Note: the PDK is modified. The flow below ran on ASAP7 with modified .lib files, in which the cells' delays, pin capacitances and power were randomly rescaled. The results are therefore not those of the original ASAP7. The other PDK files (.lef, .gds, wire RC) are unchanged.

### config.mk
export PLATFORM = asap7
export DESIGN_NAME = nec_ir_decoder
export DESIGN_NICKNAME = d
export VERILOG_FILES = /design/src/rtl/ir_nec_pkg.sv /design/src/rtl/ir_input_sync.sv /design/src/rtl/nec_ir_decoder.sv
export SDC_FILE = /design/constraint.sdc
export NUM_CORES = 1
export LEC_CHECK = 0
export BUFFER_PORTS_ARGS = -buffer_cell BUFx2_ASAP7_75t_R
export CAP_MARGIN = 20
export CORE_UTILIZATION = 35
export CORNER = TC
export CTS_BUF_LIST = BUFx4_ASAP7_75t_R
export DETAILED_ROUTE_END_ITERATION = 12
export SKIP_LAST_GASP = 1
export SLEW_MARGIN = 20
export SYNTH_ARGS = -nofsm -noshare
export SYNTH_HDL_FRONTEND = slang
export SYNTH_SLANG_ARGS = --single-unit
export TC_NLDM_LIB_FILES = /design/modified/asap7sc7p5t_AO_RVT_TT_nldm_211120.lib /design/modified/asap7sc7p5t_INVBUF_RVT_TT_nldm_220122.lib /design/modified/asap7sc7p5t_OA_RVT_TT_nldm_211120.lib /design/modified/asap7sc7p5t_SIMPLE_RVT_TT_nldm_211120.lib /design/modified/asap7sc7p5t_SEQ_RVT_TT_nldm_220123.lib
### constraint.sdc
# times in ps, capacitances in fF
create_clock -name clk -period 450 [get_ports clk]
set_input_delay 45 -clock clk [delete_from_list [all_inputs] [get_ports clk]]
set_output_delay 45 -clock clk [all_outputs]
set_load 5 [all_outputs]
### src/rtl/ir_nec_pkg.sv
// NEC IR decoder shared types: FSM state enum, 2-bit state codes for the
// display stage, and default cycle-count thresholds for a 50 MHz clock.
package ir_nec_pkg;

    typedef enum logic [2:0] {
        ST_IDLE,
        ST_LEAD_MARK,
        ST_LEAD_SPACE,
        ST_BIT_MARK,
        ST_BIT_SPACE,
        ST_DONE
    } fsm_t;

    localparam logic [1:0] CODE_IDLE   = 2'd0;
    localparam logic [1:0] CODE_LEADER = 2'd1;
    localparam logic [1:0] CODE_DATA   = 2'd2;
    localparam logic [1:0] CODE_DONE   = 2'd3;

    // Defaults in 50 MHz clock cycles.
    localparam int DEF_LEAD_MARK_MIN  = 400000;
    localparam int DEF_LEAD_SPACE_MIN = 200000;
    localparam int DEF_RPT_SPACE_MIN  = 90000;
    localparam int DEF_BIT_MARK_MIN   = 15000;
    localparam int DEF_BIT_MARK_MAX   = 45000;
    localparam int DEF_BIT_THRESH     = 56250;
    localparam int DEF_TIMEOUT        = 500000;
    localparam int DEF_CNT_W          = 20;

    function automatic logic [1:0] state_code(input fsm_t s);
        logic [1:0] c;
        c = CODE_IDLE;
        unique case (s)
            ST_IDLE:       c = CODE_IDLE;
            ST_LEAD_MARK,
            ST_LEAD_SPACE: c = CODE_LEADER;
            ST_BIT_MARK,
            ST_BIT_SPACE:  c = CODE_DATA;
            ST_DONE:       c = CODE_DONE;
            default:       c = CODE_IDLE;
        endcase
        return c;
    endfunction

endpackage

### src/rtl/ir_input_sync.sv
// 2-FF synchronizer for the IR receiver line plus registered edge strobes.
// Ports: clk, rst (sync, active-high), ir_in (async) -> fall, rise strobes.
module ir_input_sync (
    input  logic clk,
    input  logic rst,
    input  logic ir_in,
    output logic fall,
    output logic rise
);

    logic s1;
    logic s2;
    logic prev;

    // Line idles high, so reset to 1 to avoid a spurious fall strobe.
    always_ff @(posedge clk) begin
        if (rst) begin
            s1   <= 1'b1;
            s2   <= 1'b1;
            prev <= 1'b1;
            fall <= 1'b0;
            rise <= 1'b0;
        end else begin
            s1   <= ir_in;
            s2   <= s1;
            prev <= s2;
            fall <= prev & ~s2;
            rise <= ~prev & s2;
        end
    end

endmodule

### src/rtl/nec_ir_decoder.sv
// NEC IR frame decoder: measures mark/space widths, decodes leader, 32 data
// bits LSB-first and repeat codes, and presents eight nibbles plus a state
// code to the LCD display stage.
// Ports: clk, rst (sync, active-high), ir_in (active-low) in;
//        state[1:0], data7..data0[3:0], frame_valid, repeat_pulse,
//        frame_err out.
// Build option: define NEC_CHECKSUM_EN to reject frames with KI != ~K.
module nec_ir_decoder
    import ir_nec_pkg::*;
#(
    parameter int LEAD_MARK_MIN  = DEF_LEAD_MARK_MIN,
    parameter int LEAD_SPACE_MIN = DEF_LEAD_SPACE_MIN,
    parameter int RPT_SPACE_MIN  = DEF_RPT_SPACE_MIN,
    parameter int BIT_MARK_MIN   = DEF_BIT_MARK_MIN,
    parameter int BIT_MARK_MAX   = DEF_BIT_MARK_MAX,
    parameter int BIT_THRESH     = DEF_BIT_THRESH,
    parameter int TIMEOUT        = DEF_TIMEOUT,
    parameter int CNT_W          = DEF_CNT_W
) (
    input  logic       clk,
    input  logic       rst,
    input  logic       ir_in,
    output logic [1:0] state,
    output logic [3:0] data7,
    output logic [3:0] data6,
    output logic [3:0] data5,
    output logic [3:0] data4,
    output logic [3:0] data3,
    output logic [3:0] data2,
    output logic [3:0] data1,
    output logic [3:0] data0,
    output logic       frame_valid,
    output logic       repeat_pulse,
    output logic       frame_err
);

    localparam logic [CNT_W-1:0] LMM = CNT_W'(LEAD_MARK_MIN);
    localparam logic [CNT_W-1:0] LSM = CNT_W'(LEAD_SPACE_MIN);
    localparam logic [CNT_W-1:0] RSM = CNT_W'(RPT_SPACE_MIN);
    localparam logic [CNT_W-1:0] BMN = CNT_W'(BIT_MARK_MIN);
    localparam logic [CNT_W-1:0] BMX = CNT_W'(BIT_MARK_MAX);
    localparam logic [CNT_W-1:0] THR = CNT_W'(BIT_THRESH);
    localparam logic [CNT_W-1:0] TMO = CNT_W'(TIMEOUT);

    logic             fall;
    logic             rise;
    logic [CNT_W-1:0] cnt;
    fsm_t             st;
    fsm_t             st_nxt;
    logic [4:0]       idx;
    logic [4:0]       idx_nxt;
    logic [31:0]      shf;
    logic [31:0]      shf_nxt;
    logic [31:0]      dat;
    logic [31:0]      dat_nxt;
    logic             have;
    logic             have_nxt;
    logic             fv_nxt;
    logic             rp_nxt;
    logic             err_nxt;
    logic             tmo;
    logic             bitv;
    logic             csum_ok;

    ir_input_sync u_sync (
        .clk   (clk),
        .rst   (rst),
        .ir_in (ir_in),
        .fall  (fall),
        .rise  (rise)
    );

    // Width counter: cycles since the last edge, saturating.
    always_ff @(posedge clk) begin
        if (rst) begin
            cnt <= '0;
        end else if (fall || rise) begin
            cnt <= '0;
        end else if (cnt != '1) begin
            cnt <= cnt + CNT_W'(1);
        end
    end

    // An edge in the same cycle takes priority over the timeout.
    assign tmo  = (cnt == TMO) && !fall && !rise;
    assign bitv = (cnt >= THR);

    always_comb begin
        st_nxt   = st;
        idx_nxt  = idx;
        shf_nxt  = shf;
        dat_nxt  = dat;
        have_nxt = have;
        fv_nxt   = 1'b0;
        rp_nxt   = 1'b0;
        err_nxt  = 1'b0;
        csum_ok  = 1'b1;
        unique case (st)
            ST_IDLE: begin
                if (fall) st_nxt = ST_LEAD_MARK;
            end
            ST_LEAD_MARK: begin
                if (rise) begin
                    if (cnt >= LMM) begin
                        st_nxt = ST_LEAD_SPACE;
                    end else begin
                        st_nxt  = ST_IDLE;
                        err_nxt = 1'b1;
                    end
                end else if (tmo) begin
                    st_nxt  = ST_IDLE;
                    err_nxt = 1'b1;
                end
            end
            ST_LEAD_SPACE: begin
                if (fall) begin
                    if (cnt >= LSM) begin
                        st_nxt  = ST_BIT_MARK;
                        idx_nxt = 5'd0;
                    end else if (cnt >= RSM && have) begin
                        st_nxt = ST_DONE;
                        rp_nxt = 1'b1;
                    end else begin
                        st_nxt  = ST_IDLE;
                        err_nxt = 1'b1;
                    end
                end else if (tmo) begin
                    st_nxt  = ST_IDLE;
                    err_nxt = 1'b1;
                end
            end
            ST_BIT_MARK: begin
                if (rise) begin
                    if (cnt >= BMN && cnt <= BMX) begin
                        st_nxt = ST_BIT_SPACE;
                    end else begin
                        st_nxt  = ST_IDLE;
                        err_nxt = 1'b1;
                    end
                end else if (tmo) begin
                    st_nxt  = ST_IDLE;
                    err_nxt = 1'b1;
                end
            end
            ST_BIT_SPACE: begin
                if (fall) begin
                    shf_nxt[idx] = bitv;
                    if (idx == 5'd31) begin
`ifdef NEC_CHECKSUM_EN
                        csum_ok = (shf_nxt[31:24] == ~shf_nxt[23:16]);
`else
                        csum_ok = 1'b1;
`endif
                        if (csum_ok) begin
                            // Nibble order C0,C1,K,KI from data7 down.
                            dat_nxt  = {shf_nxt[7:0], shf_nxt[15:8],
                                        shf_nxt[23:16], shf_nxt[31:24]};
                            have_nxt = 1'b1;
                            fv_nxt   = 1'b1;
                            st_nxt   = ST_DONE;
                        end else begin
                            err_nxt = 1'b1;
                            st_nxt  = ST_IDLE;
                        end
                    end else begin
                        idx_nxt = idx + 5'd1;
                        st_nxt  = ST_BIT_MARK;
                    end
                end else if (tmo) begin
                    st_nxt  = ST_IDLE;
                    err_nxt = 1'b1;
                end
            end
            ST_DONE: begin
                // Stop-burst rise is ignored; next fall starts a frame.
                if (fall) st_nxt = ST_LEAD_MARK;
            end
            default: begin
                st_nxt = ST_IDLE;
            end
        endcase
    end

    always_ff @(posedge clk) begin
        if (rst) begin
            st           <= ST_IDLE;
            idx          <= 5'd0;
            shf          <= '0;
            dat          <= '0;
            have         <= 1'b0;
            frame_valid  <= 1'b0;
            repeat_pulse <= 1'b0;
            frame_err    <= 1'b0;
        end else begin
            st           <= st_nxt;
            idx          <= idx_nxt;
            shf          <= shf_nxt;
            dat          <= dat_nxt;
            have         <= have_nxt;
            frame_valid  <= fv_nxt;
            repeat_pulse <= rp_nxt;
            frame_err    <= err_nxt;
        end
    end

    assign state = state_code(st);
    assign {data7, data6, data5, data4,
            data3, data2, data1, data0} = dat;

endmodule
### asap7_excerpts/config.mk
# Some lines of asap7/config.mk
# The design's config.mk overrides what is set with ?=.
export DONT_USE_CELLS          = *x1p*_ASAP7* *xp*_ASAP7*
export DONT_USE_CELLS          += SDF* ICG*
export PLACE_DENSITY ?= 0.60
export MIN_ROUTING_LAYER       ?= M2
export MIN_CLK_ROUTING_LAYER   ?= M4
export MAX_ROUTING_LAYER       ?= M7
### asap7_excerpts/tech.lef
# Some lines of asap7/lef/asap7_tech_1x_201209.lef
LAYER M1
  TYPE ROUTING ;
  DIRECTION VERTICAL ;
  PITCH 0.036 ;
  WIDTH 0.018 ;
END M1
LAYER M2
  TYPE ROUTING ;
  DIRECTION HORIZONTAL ;
  WIDTH 0.018 ;
  PITCH 0.045 0.036 ;
END M2
LAYER M3
  TYPE ROUTING ;
  DIRECTION VERTICAL ;
  PITCH 0.036 ;
  WIDTH 0.018 ;
END M3
LAYER M4
  TYPE ROUTING ;
  DIRECTION HORIZONTAL ;
  PITCH 0.048 ;
  WIDTH 0.024 ;
END M4
LAYER M5
  TYPE ROUTING ;
  DIRECTION VERTICAL ;
  PITCH 0.048 ;
  WIDTH 0.024 ;
END M5
LAYER M6
  TYPE ROUTING ;
  DIRECTION HORIZONTAL ;
  PITCH 0.064 ;
  WIDTH 0.032 ;
END M6
LAYER M7
  TYPE ROUTING ;
  DIRECTION VERTICAL ;
  PITCH 0.064 ;
  WIDTH 0.032 ;
  TYPE ROUTING ;
  DIRECTION VERTICAL ;
END M7
# Some lines of asap7/lef/asap7sc7p5t_28_R_1x_220121a.lef
SITE asap7sc7p5t
  CLASS CORE ;
  SIZE 0.054 BY 0.270 ;
END asap7sc7p5t
### asap7_excerpts/setRC.tcl
# Some lines of asap7/setRC.tcl
# kohm/um and fF/um, for estimates until the routed wires are extracted.
set_layer_rc -layer M2 -resistance 4.62311E-02 -capacitance 1.84542E-01
set_layer_rc -layer M3 -resistance 3.63251E-02 -capacitance 1.53955E-01
set_layer_rc -layer M4 -resistance 2.03083E-02 -capacitance 1.89434E-01
set_layer_rc -layer M5 -resistance 1.93005E-02 -capacitance 1.71593E-01
set_layer_rc -layer M6 -resistance 1.18619E-02 -capacitance 1.76146E-01
set_layer_rc -layer M7 -resistance 1.25311E-02 -capacitance 1.47030E-01
set_wire_rc -signal -resistance 3.23151E-02 -capacitance 1.73323E-01
set_wire_rc -clock -resistance 5.13971E-02 -capacitance 1.44549E-01
### asap7_excerpts/modified/cells.lib
/* modified .lib: these are not the original PDK's values */
/* An excerpt, not the whole library; the values are the modified ones that the flow read. Cells:
   for some kinds of gate, the type with the most instances after synthesis. Some cells of the worst
   setup path after synthesis are included. Delay tables are given for some arcs of that path, cut
   to the rows and columns near its slews and loads. Where several tables fit an arc's edges, the
   slowest sets its delay; tables that set no delay on this path are left out. The other tables are
   samples, cut to their first index points. Units and nominal conditions, the same in each file,
   are given once. Other cells, attributes and tables are omitted. */
/* /design/modified/asap7sc7p5t_AO_RVT_TT_nldm_211120.lib (modified) */
library (asap7sc7p5t_AO_RVT_TT_nldm_211120) {
  delay_model : table_lookup;
  capacitive_load_unit (1,ff);
  leakage_power_unit : "1pW";
  time_unit : "1ps";
  voltage_unit : "1V";
  nom_voltage : 0.7;
  lu_table_template (delay_template_7x7_x1) {
    variable_1 : input_net_transition;
    variable_2 : total_output_net_capacitance;
  }
  cell (AO21x1_ASAP7_75t_R) {
    area : 0.08748;
    leakage_power () {
      value : 95.8531;
    }
    pin (Y) {
      direction : output;
      function : "(A1 * A2) + (B)";
      timing () {
        related_pin : "A2";
        timing_sense : positive_unate;
        timing_type : combinational;
        cell_fall (delay_template_7x7_x1) {
          index_1 ("20, 40");
          index_2 ("0.72, 1.44");
          values ( \
            "25.2057, 28.4584", \
            "30.5382, 33.9306" \
          );
        }
      }
    }
    pin (A1) {
      direction : input;
      capacitance : 0.706152;
    }
    pin (A2) {
      direction : input;
      capacitance : 0.723925;
    }
    pin (B) {
      direction : input;
      capacitance : 0.724836;
    }
  }
}
/* /design/modified/asap7sc7p5t_INVBUF_RVT_TT_nldm_220122.lib (modified) */
library (asap7sc7p5t_INVBUF_RVT_TT_nldm_211120) {
  lu_table_template (delay_template_7x7_x1) {
    variable_1 : input_net_transition;
    variable_2 : total_output_net_capacitance;
  }
  power_lut_template (power_template_7x7_x1) {
    variable_1 : input_transition_time;
    variable_2 : total_output_net_capacitance;
  }
  cell (BUFx2_ASAP7_75t_R) {
    area : 0.0729;
    leakage_power () {
      value : 182.811;
    }
    pin (Y) {
      direction : output;
      function : "A";
      internal_power () {
        related_pin : "A";
        rise_power (power_template_7x7_x1) {
          index_1 ("5, 10, 20");
          index_2 ("1.44, 2.88");
          values ( \
            "0.099062, 0.103799", \
            "0.0969844, 0.101328", \
            "0.0926598, 0.0954328" \
          );
        }
      }
    }
    pin (A) {
      direction : input;
      capacitance : 0.694563;
    }
  }
  cell (BUFx6f_ASAP7_75t_R) {
    area : 0.1458;
    pin (Y) {
      direction : output;
      function : "A";
      timing () {
        related_pin : "A";
        timing_sense : positive_unate;
        timing_type : combinational;
        cell_fall (delay_template_7x7_x1) {
          index_1 ("10, 20, 40");
          index_2 ("2.88, 5.76");
          values ( \
            "13.7949, 15.5502", \
            "16.5831, 18.3135", \
            "21.2735, 23.0898" \
          );
        }
      }
    }
    pin (A) {
      direction : input;
      capacitance : 1.56373;
    }
  }
  cell (INVx1_ASAP7_75t_R) {
    area : 0.04374;
    leakage_power () {
      value : 74.1803;
    }
    pin (Y) {
      direction : output;
      function : "!A";
      timing () {
        related_pin : "A";
        timing_sense : negative_unate;
        timing_type : combinational;
        cell_rise (delay_template_7x7_x1) {
          index_1 ("5, 10, 20");
          index_2 ("0.72, 1.44");
          values ( \
            "5.24943, 7.47935", \
            "6.61151, 8.82808", \
            "8.81083, 11.6041" \
          );
        }
      }
    }
    pin (A) {
      direction : input;
      capacitance : 0.681921;
    }
  }
}
/* /design/modified/asap7sc7p5t_OA_RVT_TT_nldm_211120.lib (modified) */
library (asap7sc7p5t_OA_RVT_TT_nldm_211120) {
  lu_table_template (delay_template_7x7_x1) {
    variable_1 : input_net_transition;
    variable_2 : total_output_net_capacitance;
  }
  cell (OA211x2_ASAP7_75t_R) {
    area : 0.11664;
    pin (Y) {
      direction : output;
      function : "(A1 * B * C) + (A2 * B * C)";
      timing () {
        related_pin : "B";
        timing_sense : positive_unate;
        timing_type : combinational;
        when : "(A1 * A2 * C)";
        cell_fall (delay_template_7x7_x1) {
          index_1 ("5, 10");
          index_2 ("1.44, 2.88");
          values ( \
            "30.5283, 34.0162", \
            "32.0468, 35.5639" \
          );
        }
      }
    }
    pin (A1) {
      direction : input;
      capacitance : 0.468568;
    }
    pin (A2) {
      direction : input;
      capacitance : 0.496232;
    }
    pin (B) {
      direction : input;
      capacitance : 0.37806;
    }
    pin (C) {
      direction : input;
      capacitance : 0.388276;
    }
  }
  cell (OA21x2_ASAP7_75t_R) {
    area : 0.10206;
    leakage_power () {
      value : 133.367;
    }
    pin (Y) {
      direction : output;
      function : "(A1 * B) + (A2 * B)";
    }
    pin (A1) {
      direction : input;
      capacitance : 0.532497;
    }
    pin (A2) {
      direction : input;
      capacitance : 0.561495;
    }
    pin (B) {
      direction : input;
      capacitance : 0.549748;
    }
  }
}
/* /design/modified/asap7sc7p5t_SIMPLE_RVT_TT_nldm_211120.lib (modified) */
library (asap7sc7p5t_SIMPLE_RVT_TT_nldm_211120) {
  lu_table_template (delay_template_7x7_x1) {
    variable_1 : input_net_transition;
    variable_2 : total_output_net_capacitance;
  }
  power_lut_template (power_template_7x7_x1) {
    variable_1 : input_transition_time;
    variable_2 : total_output_net_capacitance;
  }
  cell (AND3x1_ASAP7_75t_R) {
    area : 0.08748;
    leakage_power () {
      value : 138.041;
    }
    pin (Y) {
      direction : output;
      function : "(A * B * C)";
      timing () {
        related_pin : "A";
        timing_sense : positive_unate;
        timing_type : combinational;
        cell_rise (delay_template_7x7_x1) {
          index_1 ("5, 10");
          index_2 ("0.72, 1.44");
          values ( \
            "21.0271, 24.6582", \
            "22.271, 25.9476" \
          );
        }
      }
    }
    pin (A) {
      direction : input;
      capacitance : 0.695911;
    }
    pin (B) {
      direction : input;
      capacitance : 0.652558;
    }
    pin (C) {
      direction : input;
      capacitance : 0.651702;
    }
  }
  cell (NAND2x1_ASAP7_75t_R) {
    area : 0.08748;
    leakage_power () {
      value : 81.1996;
    }
    pin (Y) {
      direction : output;
      function : "(!A) + (!B)";
    }
    pin (A) {
      direction : input;
      capacitance : 1.29714;
    }
    pin (B) {
      direction : input;
      capacitance : 1.29733;
    }
  }
  cell (NAND3x2_ASAP7_75t_R) {
    area : 0.2916;
    pin (Y) {
      direction : output;
      function : "(!A) + (!B) + (!C)";
      timing () {
        related_pin : "B";
        timing_sense : negative_unate;
        timing_type : combinational;
        cell_rise (delay_template_7x7_x1) {
          index_1 ("20, 40");
          index_2 ("2.88, 5.76");
          values ( \
            "14.0014, 17.9663", \
            "18.6056, 22.9661" \
          );
        }
      }
    }
    pin (A) {
      direction : input;
      capacitance : 3.46343;
    }
    pin (B) {
      direction : input;
      capacitance : 3.38552;
    }
    pin (C) {
      direction : input;
      capacitance : 3.12392;
    }
  }
  cell (NOR2x1_ASAP7_75t_R) {
    area : 0.08748;
    leakage_power () {
      value : 60.7265;
    }
    pin (Y) {
      direction : output;
      function : "(!A * !B)";
    }
    pin (A) {
      direction : input;
      capacitance : 0.931265;
    }
    pin (B) {
      direction : input;
      capacitance : 0.945977;
    }
  }
  cell (NOR2x2_ASAP7_75t_R) {
    area : 0.1458;
    pin (Y) {
      direction : output;
      function : "(!A * !B)";
      timing () {
        related_pin : "B";
        timing_sense : negative_unate;
        timing_type : combinational;
        cell_fall (delay_template_7x7_x1) {
          index_1 ("5, 10, 20");
          index_2 ("1.44, 2.88, 5.76");
          values ( \
            "6.59331, 8.71453, 12.8992", \
            "7.98144, 10.1178, 14.3553", \
            "10.2693, 13.0022, 17.4144" \
          );
        }
      }
    }
    pin (A) {
      direction : input;
      capacitance : 1.79563;
    }
    pin (B) {
      direction : input;
      capacitance : 1.90727;
    }
  }
  cell (OR3x1_ASAP7_75t_R) {
    area : 0.08748;
    leakage_power () {
      value : 77.0535;
    }
    pin (Y) {
      direction : output;
      function : "(A) + (B) + (C)";
      internal_power () {
        related_pin : "C";
        rise_power (power_template_7x7_x1) {
          index_1 ("5, 10, 20");
          index_2 ("0.72, 1.44");
          values ( \
            "0.061823, 0.0644096", \
            "0.0595436, 0.0620821", \
            "0.057171, 0.059156" \
          );
        }
      }
    }
    pin (A) {
      direction : input;
      capacitance : 0.697981;
    }
    pin (B) {
      direction : input;
      capacitance : 0.652613;
    }
    pin (C) {
      direction : input;
      capacitance : 0.652951;
    }
  }
  cell (OR4x2_ASAP7_75t_R) {
    area : 0.11664;
    pin (Y) {
      direction : output;
      function : "(A) + (B) + (C) + (D)";
      timing () {
        related_pin : "C";
        timing_sense : positive_unate;
        timing_type : combinational;
        cell_fall (delay_template_7x7_x1) {
          index_1 ("20, 40");
          index_2 ("2.88, 5.76, 11.52, 23.04");
          values ( \
            "34.6815, 39.5795, 47.497, 61.1441", \
            "37.2233, 42.1097, 50.0353, 63.6731" \
          );
        }
      }
    }
    pin (A) {
      direction : input;
      capacitance : 0.701217;
    }
    pin (B) {
      direction : input;
      capacitance : 0.650861;
    }
    pin (C) {
      direction : input;
      capacitance : 0.647022;
    }
    pin (D) {
      direction : input;
      capacitance : 0.667571;
    }
  }
  cell (XOR2x2_ASAP7_75t_R) {
    area : 0.16038;
    leakage_power () {
      value : 224.937;
    }
    pin (Y) {
      direction : output;
      function : "(A * !B) + (!A * B)";
      timing () {
        related_pin : "A";
        timing_sense : positive_unate;
        timing_type : combinational;
        when : "!B";
        cell_rise (delay_template_7x7_x1) {
          index_1 ("5, 10, 20");
          index_2 ("1.44, 2.88");
          values ( \
            "24.8611, 29.0774", \
            "26.163, 30.3765", \
            "28.5771, 32.7709" \
          );
        }
      }
    }
    pin (A) {
      direction : input;
      capacitance : 0.837962;
    }
    pin (B) {
      direction : input;
      capacitance : 0.884548;
    }
  }
}
/* /design/modified/asap7sc7p5t_SEQ_RVT_TT_nldm_220123.lib (modified) */
library (asap7sc7p5t_SEQ_RVT_TT_nldm_220123) {
  lu_table_template (delay_template_7x7) {
    variable_1 : input_net_transition;
    variable_2 : total_output_net_capacitance;
  }
  power_lut_template (passive_power_template_7x1) {
    variable_1 : input_transition_time;
  }
  cell (DFFHQNx1_ASAP7_75t_R) {
    area : 0.2916;
    leakage_power () {
      value : 202.169;
    }
    pin (QN) {
      direction : output;
      function : "IQN";
      timing () {
        related_pin : "CLK";
        timing_sense : non_unate;
        timing_type : rising_edge;
        cell_fall (delay_template_7x7) {
          index_1 ("5, 10");
          index_2 ("2.88, 5.76, 11.52");
          values ( \
            "57.766, 69.9438, 90.1627", \
            "59.4694, 71.6476, 91.8616" \
          );
        }
      }
    }
    pin (CLK) {
      direction : input;
      capacitance : 0.441504;
      internal_power () {
        when : "(!D * !QN)";
        fall_power (passive_power_template_7x1) {
          index_1 ("5, 10, 20");
          values ( \
            "0.545145, 0.541885, 0.536281" \
          );
        }
      }
    }
    pin (D) {
      direction : input;
      capacitance : 0.519704;
    }
    ff (IQN,IQNN) {
      clocked_on : "CLK";
      next_state : "!D";
    }
  }
}
Results with the modified .lib:
After elaboration in Yosys (flattened, before gate mapping)
Cells that the tools add are included.
{ "classes": {"n_addsub": 2, "magnitude_cmp": 8, "eq_ne": 13, "mux": 33, "bitwise_logic": 7, "reduce_logical": 19} }
{ "ops": {"columns": ["op", "count"], "rows": [
  ["32-bit bitwise mux", 1],
  ["3-bit two-way mux", 10],
  ["20-bit by 1-bit adder with 20-bit output, second input constant", 1],
  ["20-bit by 19-bit equality test with 1-bit output, second input constant", 1],
  ["20-bit by 14-bit greater-or-equal comparator with 1-bit output, second input constant", 1],
  ["20-bit by 16-bit greater-or-equal comparator with 1-bit output, second input constant", 1],
  ["20-bit by 17-bit greater-or-equal comparator with 1-bit output, second input constant", 1],
  ["20-bit by 18-bit greater-or-equal comparator with 1-bit output, second input constant", 1],
  ["20-bit by 19-bit greater-or-equal comparator with 1-bit output, second input constant", 1],
  ["20-bit by 16-bit less-or-equal comparator with 1-bit output, second input constant", 1],
  ["5-bit two-way mux", 4],
  ["20-bit inequality test, second input constant", 1],
  ["3-bit one-hot mux with 5 select lines", 1],
  ["1-bit two-way mux", 12],
  ["5-bit one-hot mux with 2 select lines", 1],
  ["2-bit OR reduction", 4],
  ["3-bit by 2-bit equality test with 1-bit output, second input constant", 2],
  ["3-bit equality test, second input constant", 2],
  ["5-bit by 6-bit less-than comparator with 1-bit output, second input constant", 1],
  ["2-bit by 1-bit inequality test with 1-bit output, second input constant", 3],
  ["2-bit one-hot mux with 3 select lines", 1],
  ["5-bit by 1-bit adder with 5-bit output, second input constant", 1],
  ["1-bit demux with 5-bit select", 1],
  ["5-bit equality test, second input constant", 1],
  ["other kinds (17)", 28]
]} }
{ "word_totals": {"ff_bits": 101} }

Logic depth before layout (Yosys ltp)
{ "depth": {"depth_word": 6, "ltp_mapped": 9} }

Modules after synthesis
From an unflattened synthesis, not the netlist that was laid out.
{ "unflattened": {"cells_unflattened": 696, "area_unflattened_um2": 84.331} }
{ "by_module_without_submodules": {"columns": ["module", "instances", "cells_each", "area_per_inst_um2"], "rows": [
  ["nec_ir_decoder", 1, 681, 82.129],
  ["ir_input_sync", 1, 15, 2.202]
]} }

Worst setup path after synthesis
OpenSTA, ideal clock, no wires.
{ "synth_path": {"path_kind": "flip-flop to flip-flop", "start": "reg cnt[8]", "end": "reg cnt[10]", "setup_time_ps": 4.4, "arrival_time_ps": 268.3, "required_ps": 445.6, "path_slack_ps": 177.3, "path_stages_with_launch": 9, "n_path_buf": 1, "synth_period_minus_slack_ps": 272.7, "cell_sequence": "DFFHQNx1 > OR4x1 > OR4x2 > NAND3x2 > OR2x6 > NOR2x2 > AO21x1 > OA211x2 > BUFx6f"} }
{ "synth_via": {"elab_chain_cells": 1, "word_cells_on_any_way": 2, "classes_between": "add/sub (1); eq/ne (1)"} }
{ "synth_rtl": {"columns": ["item", "line_no", "source"], "rows": [
  ["start, declared", "nec_ir_decoder.sv:47", "logic [CNT_W-1:0] cnt;"],
  ["start signal, assigned", "nec_ir_decoder.sv:80", "cnt <= cnt + CNT_W'(1);"],
  ["20-bit by 1-bit adder with 20-bit output / 20-bit inequality test (equally long branches)", "nec_ir_decoder.sv:80, nec_ir_decoder.sv:79", null]
]} }
Parallel ways exist; a longest one is shown, timed or not.
A chain may end at the register's enable or synchronous reset.

Final worst setup path
{ "layout_path": {"start": "reg cnt[7]", "end": "reg shf[29]"} }
{ "layout_via": {"elab_chain_cells": 2} }
{ "layout_rtl": {"columns": ["item", "line_no", "source"], "rows": [
  ["20-bit by 16-bit greater-or-equal comparator with 1-bit output", "nec_ir_decoder.sv:86", "assign bitv = (cnt >= THR);"],
  ["32-bit bitwise mux", "nec_ir_decoder.sv:147", "shf_nxt[idx] = bitv;"],
  ["end signal, assigned", "nec_ir_decoder.sv:197", "shf <= shf_nxt;"],
  ["end, declared", "nec_ir_decoder.sv:52", "logic [31:0] shf;"]
]} }
No other way between the ends.

The excerpt's cells in the synthesized netlist
{ "synth_cell_usage": {"columns": ["cell_type", "count", "area_um2"], "rows": [
  ["DFFHQNx1", 100, 29.160],
  ["INVx1", 63, 2.756],
  ["BUFx2", 61, 4.447],
  ["OR3x1", 57, 4.986],
  ["OA21x2", 40, 4.082],
  ["NOR2x1", 40, 3.499],
  ["NAND2x1", 35, 3.062],
  ["AND3x1", 33, 2.887],
  ["AO21x1", 24, 2.100],
  ["OA211x2", 21, 2.449],
  ["XOR2x2", 4, 0.642],
  ["BUFx6f", 2, 0.292],
  ["NAND3x2", 1, 0.292],
  ["NOR2x2", 1, 0.146],
  ["OR4x2", 1, 0.117],
  ["types not in the excerpt (16)", 145, 15.848],
  ["total", 628, 76.764]
]} }

Cell delays on the worst setup path before layout
OpenSTA, ideal clock, no wires.
{ "synth_path_start": {"path_kind": "flip-flop to flip-flop", "launch_clock_arrival_ps": 0.0} }
{ "synth_path_arcs": {"columns": ["cell_type", "arc", "edges", "input_slew_ps", "load_cap_fF", "cell_delay_ps"], "rows": [
  ["DFFHQNx1", "CLK -> QN", "rise -> fall", 0.0, 7.09, 72.9],
  ["OR4x1", "B -> Y", "fall -> fall", 60.2, 4.12, 40.6],
  ["OR4x2", "C -> Y", "fall -> fall", 24.7, 6.33, 41.0],
  ["NAND3x2", "B -> Y", "fall -> rise", 22.9, 4.88, 17.5],
  ["OR2x6", "B -> Y", "rise -> rise", 26.1, 3.78, 18.5],
  ["NOR2x2", "B -> Y", "rise -> fall", 7.9, 2.10, 8.4],
  ["AO21x1", "A2 -> Y", "fall -> fall", 21.9, 0.37, 24.1],
  ["OA211x2", "B -> Y", "fall -> fall", 8.3, 1.56, 31.8],
  ["BUFx6f", "A -> Y", "fall -> fall", 13.9, 0.52, 13.5]
]} }
{ "synth_path_end": {"arrival_time_ps": 268.3, "required_ps": 445.6, "path_slack_ps": 177.3} }

Results with the modified .lib:
==> impl_metrics.py <==
metrics = {
    "worst_setup_path": {
        "r2r_cells": 7,
        "arrival_ps": 380,
        "cp-end-kind": "flop",
        "crit_end": "shf[29]$_SDFFE_PP0P_",
        "worstSetupStartpointType": "flop",
        "r2r_slack_ps": 111,
        "critical_path_class": "flop to flop",
        "critPathRequiredTime_ps": 491,
        "startpoint": "cnt[7]$_SDFFE_PP0P_",
        "worstReg2RegEnd": "shf[29]$_SDFFE_PP0P_",
        "reg2reg_from": "cnt[7]$_SDFFE_PP0P_",
        "cp_max_fo": 31,
    },
    "synth": {
        "ys_seq_elements": 100,
        "netlist_top_cells_area": "DFFHQNx1, OR3x1, OR4x1",
        "synth_top_area_share_pct": 38.0,
        "avgSynthCellArea_sq_um": 0.122,
        "netlist_area_sq_um": 76.8,
        "ys_types": 31,
        "ys.warnings.count": 1,
        "yosys-top-cells-count": "DFFHQNx1, INVx1, BUFx2, OR3x1, OR4x1",
        "synth.most_common_cell": "DFFHQNx1",
        "synth_cells": 628,
        "yosysSeqAreaShare_pct": 38.0,
        "synth.largest_area_cell": "DFFHQNx1",
        "syn-num-nets": 631,
        "ys.flop_type": "DFFHQNx1",
        "async_flop_share_pct": 0,
    },
    "final_layout": {
        "seqCellArea_sq_um": 29.2,
        "nets": 620,
        "stdcell_area_sq_um": 79.9,
        "multi_input_area_sq_um": 39.7,
        "area_growth_pct": 4.12,
        "final_cells": 730,
        "insertedDiodeCount": 0,
        "drive_gt1_share_pct": 26.2,
        "fillers": 1064,
    },
    "place": {
        "gp_congestion": 0.550,
        "io_buffers": 39,
        "placed_area_sq_um": 78.2,
        "placed_cells": 713,
        "dpl.hpwl_um": 980,
    },
    "clocking": {
        "cts-root-buf": "BUFx4",
        "postCtsSetupBuffers": 0,
        "clk_pin_slew_ps": 22,
        "cts-htree-levels": 3,
        "cts_made_buffers": 9,
        "clock-sinks": 100,
        "cts_tree": "built",
        "clock_path_buffers": 2,
        "worstSkewPairLatency_ps": 53,
    },
    "drt": {
        "dr.pass1.iters": 4,
        "wirelength_mm": 1.44,
        "vias": 5164,
        "detail-route-antenna-nets": 0,
        "drt_iter0_drc": 126,
        "wl_per_cell_um": 1.97,
        "wl_m4_um": 77,
        "wl_m3_um": 748,
        "avgViaCountPerCell": 7.07,
        "drc": 0,
        "m2_length_um": 582,
    },
    "timing": {
        "rsz0062_at_grt": "no",
        "maxSlewViolCount": 0,
        "setup_tns_ps": 0,
        "fin_worst_skew_ps": 4.16,
        "worstMarginPinSlew_ps": 169,
        "setup_viol": 0,
        "post-route-period-util_pct": 75.3,
        "post-route-min-period_ps": 339,
        "relSlewSlack_pct": 47.1,
        "max_freq_ghz": 2.95,
        "hold_viol": 0,
    },
    "global_route": {
        "grt_overflow": 0,
        "grt_max_degree": 49,
        "grt_pass1_wl_mm": 2.31,
        "track_usage_pct": 6.23,
        "grt_pass1_vias": 4743,
    },
    "worst_hold_path": {
        "min_path_type": "input port to flop",
    },
    "pwr": {
        "max-vdd-ir-drop_mv": 1.55,
        "total_power_uw": 379,
        "p_leak_uw": 0.0723,
        "powerDensity_nw_per_um2": 4740,
    },
    "die": {
        "dieArea_sq_um": 283,
        "io_pins": 40,
        "row_count": 54,
        "die_h_um": 16.8,
        "die-width_um": 16.8,
        "start_util_pct": 35.7,
        "core_sq_um": 215,
    },
    "flow_run": {
        "drv_cap": 0,
    },
    "status": {
        "run_status": "completed",
    },
}
[worst max-delay path, cell delays in order, from the launching register on]
cell and delay [ps]:
DFFHQNx1 91, AOI211x1 36, AOI21x1 15, OR4x1 27, AO21x1 29, NAND2x1 63, OR3x1 25, AND3x1 23
[where the power goes]
group	internal [uW]	total [uW]	switching, uW
sequential	249	251	2.00
clock	25.0	117	92.3
combinational	2.18	10.3	8.10
[state kept, by name, summed over array words and instances (netlist names)]
| signal | count |
|---|---|
| frame_valid | 1 |
| shf | 31 |
| u_sync.fall | 1 |
| repeat_pulse | 1 |
| have | 1 |
| u_sync.prev | 1 |
| cnt | 20 |
| u_sync.s2 | 1 |
| dat | 32 |
| frame_err | 1 |
| u_sync.rise | 1 |
| idx | 5 |
| u_sync.s1 | 1 |
| st | 3 |
[layout by cell type (no fill, tap or decap), types with 2 or more instances in the layout]
cell      netlist  routed
NOR3x1          2       2
XOR2x2          4       4
XNOR2x2         3       3
AOI211x1        4       4
NAND2x1        35      35
AND4x1          7       7
OA21x2         40      40
AND3x1         33      33
BUFx4           0       9
INVx5           0       2
INVx1          63      64
BUFx3           5       5
OR2x2          18      18
OAI21x1        27      27
DFFHQNx1      100     100
OR3x1          57      57
AOI21x1        13      13
NOR2x1         40      40
AO21x1         24      24
OR5x1           4       4
OR4x1          44      44
INVx3           0       2
AND2x2         11      11
BUFx2          61      40
OA211x2        21      21
OAI22x1         3       3
[through the flow]
step / utilization (%) / hold slack, ps / worst slack (ps)
after global placement: 36.4 / 44.2 / 123
after detailed placement: 36.4 / 44.1 / 120
after CTS: 37.2 / 0.193 / 119
final: 37.2 / 16.0 / 111
after global routing: 37.2 / 12.6 / 105
after floorplan: - / 42.9 / 177
[how the worst min path moves through the flow]
| stage | startpoint | end | slack (ps) | depth (start not counted) |
|---|---|---|---|---|
| after detailed placement | u_sync.s1$_SDFF_PP1_ | u_sync.s2$_SDFF_PP1_ | 44 | 1 |
| after CTS | ir_in | u_sync.s1$_SDFF_PP1_ | 0.2 | 2 |
| final | ir_in | u_sync.s1$_SDFF_PP1_ | 16 | 3 |
| after global routing | ir_in | u_sync.s1$_SDFF_PP1_ | 13 | 3 |
| after floorplan | u_sync.s1$_SDFF_PP1_ | u_sync.s2$_SDFF_PP1_ | 43 | 1 |
| after global placement | u_sync.s1$_SDFF_PP1_ | u_sync.s2$_SDFF_PP1_ | 44 | 1 |
[routing by layer]
layer	up-vias	part of all wire (%)	track usage, %
M1	2108	-	-
M2	2806	41	14.0
M3	207	52	13.1
M4	40	5.4	1.82
M5	3	1.9	1.24
M6	0	0.070	0
M7	-	0	0
[timing repair]
action | in CTS | in global routing
hold endpoints to repair | 0 | 1
hold buffers | 0 | 1
resized for setup | 0 | 0
[cell families (layout without fill, tap and decap cells)]
kind of cell | count (synthesis) | count (layout) | share of synthesized area [%]
compound gates | 134 | 134 | 19.1
xor+xnor | 7 | 7 | 1.46
buf+inv | 131 | 125 | 10.3
flops | 100 | 100 | 38.0
simple gates | 256 | 256 | 31.1
[area by class of cell]
type	count	share of cell area (%)
Clock buffer	9	1.15
Clock inverter	7	0.967
Inverter	63	3.45
Multi-Input combinational cell	397	49.6
Sequential cell	100	36.5
Tap cell	108	3.94
Timing Repair Buffer	46	4.38
Power figures use the tool's default switching activity.
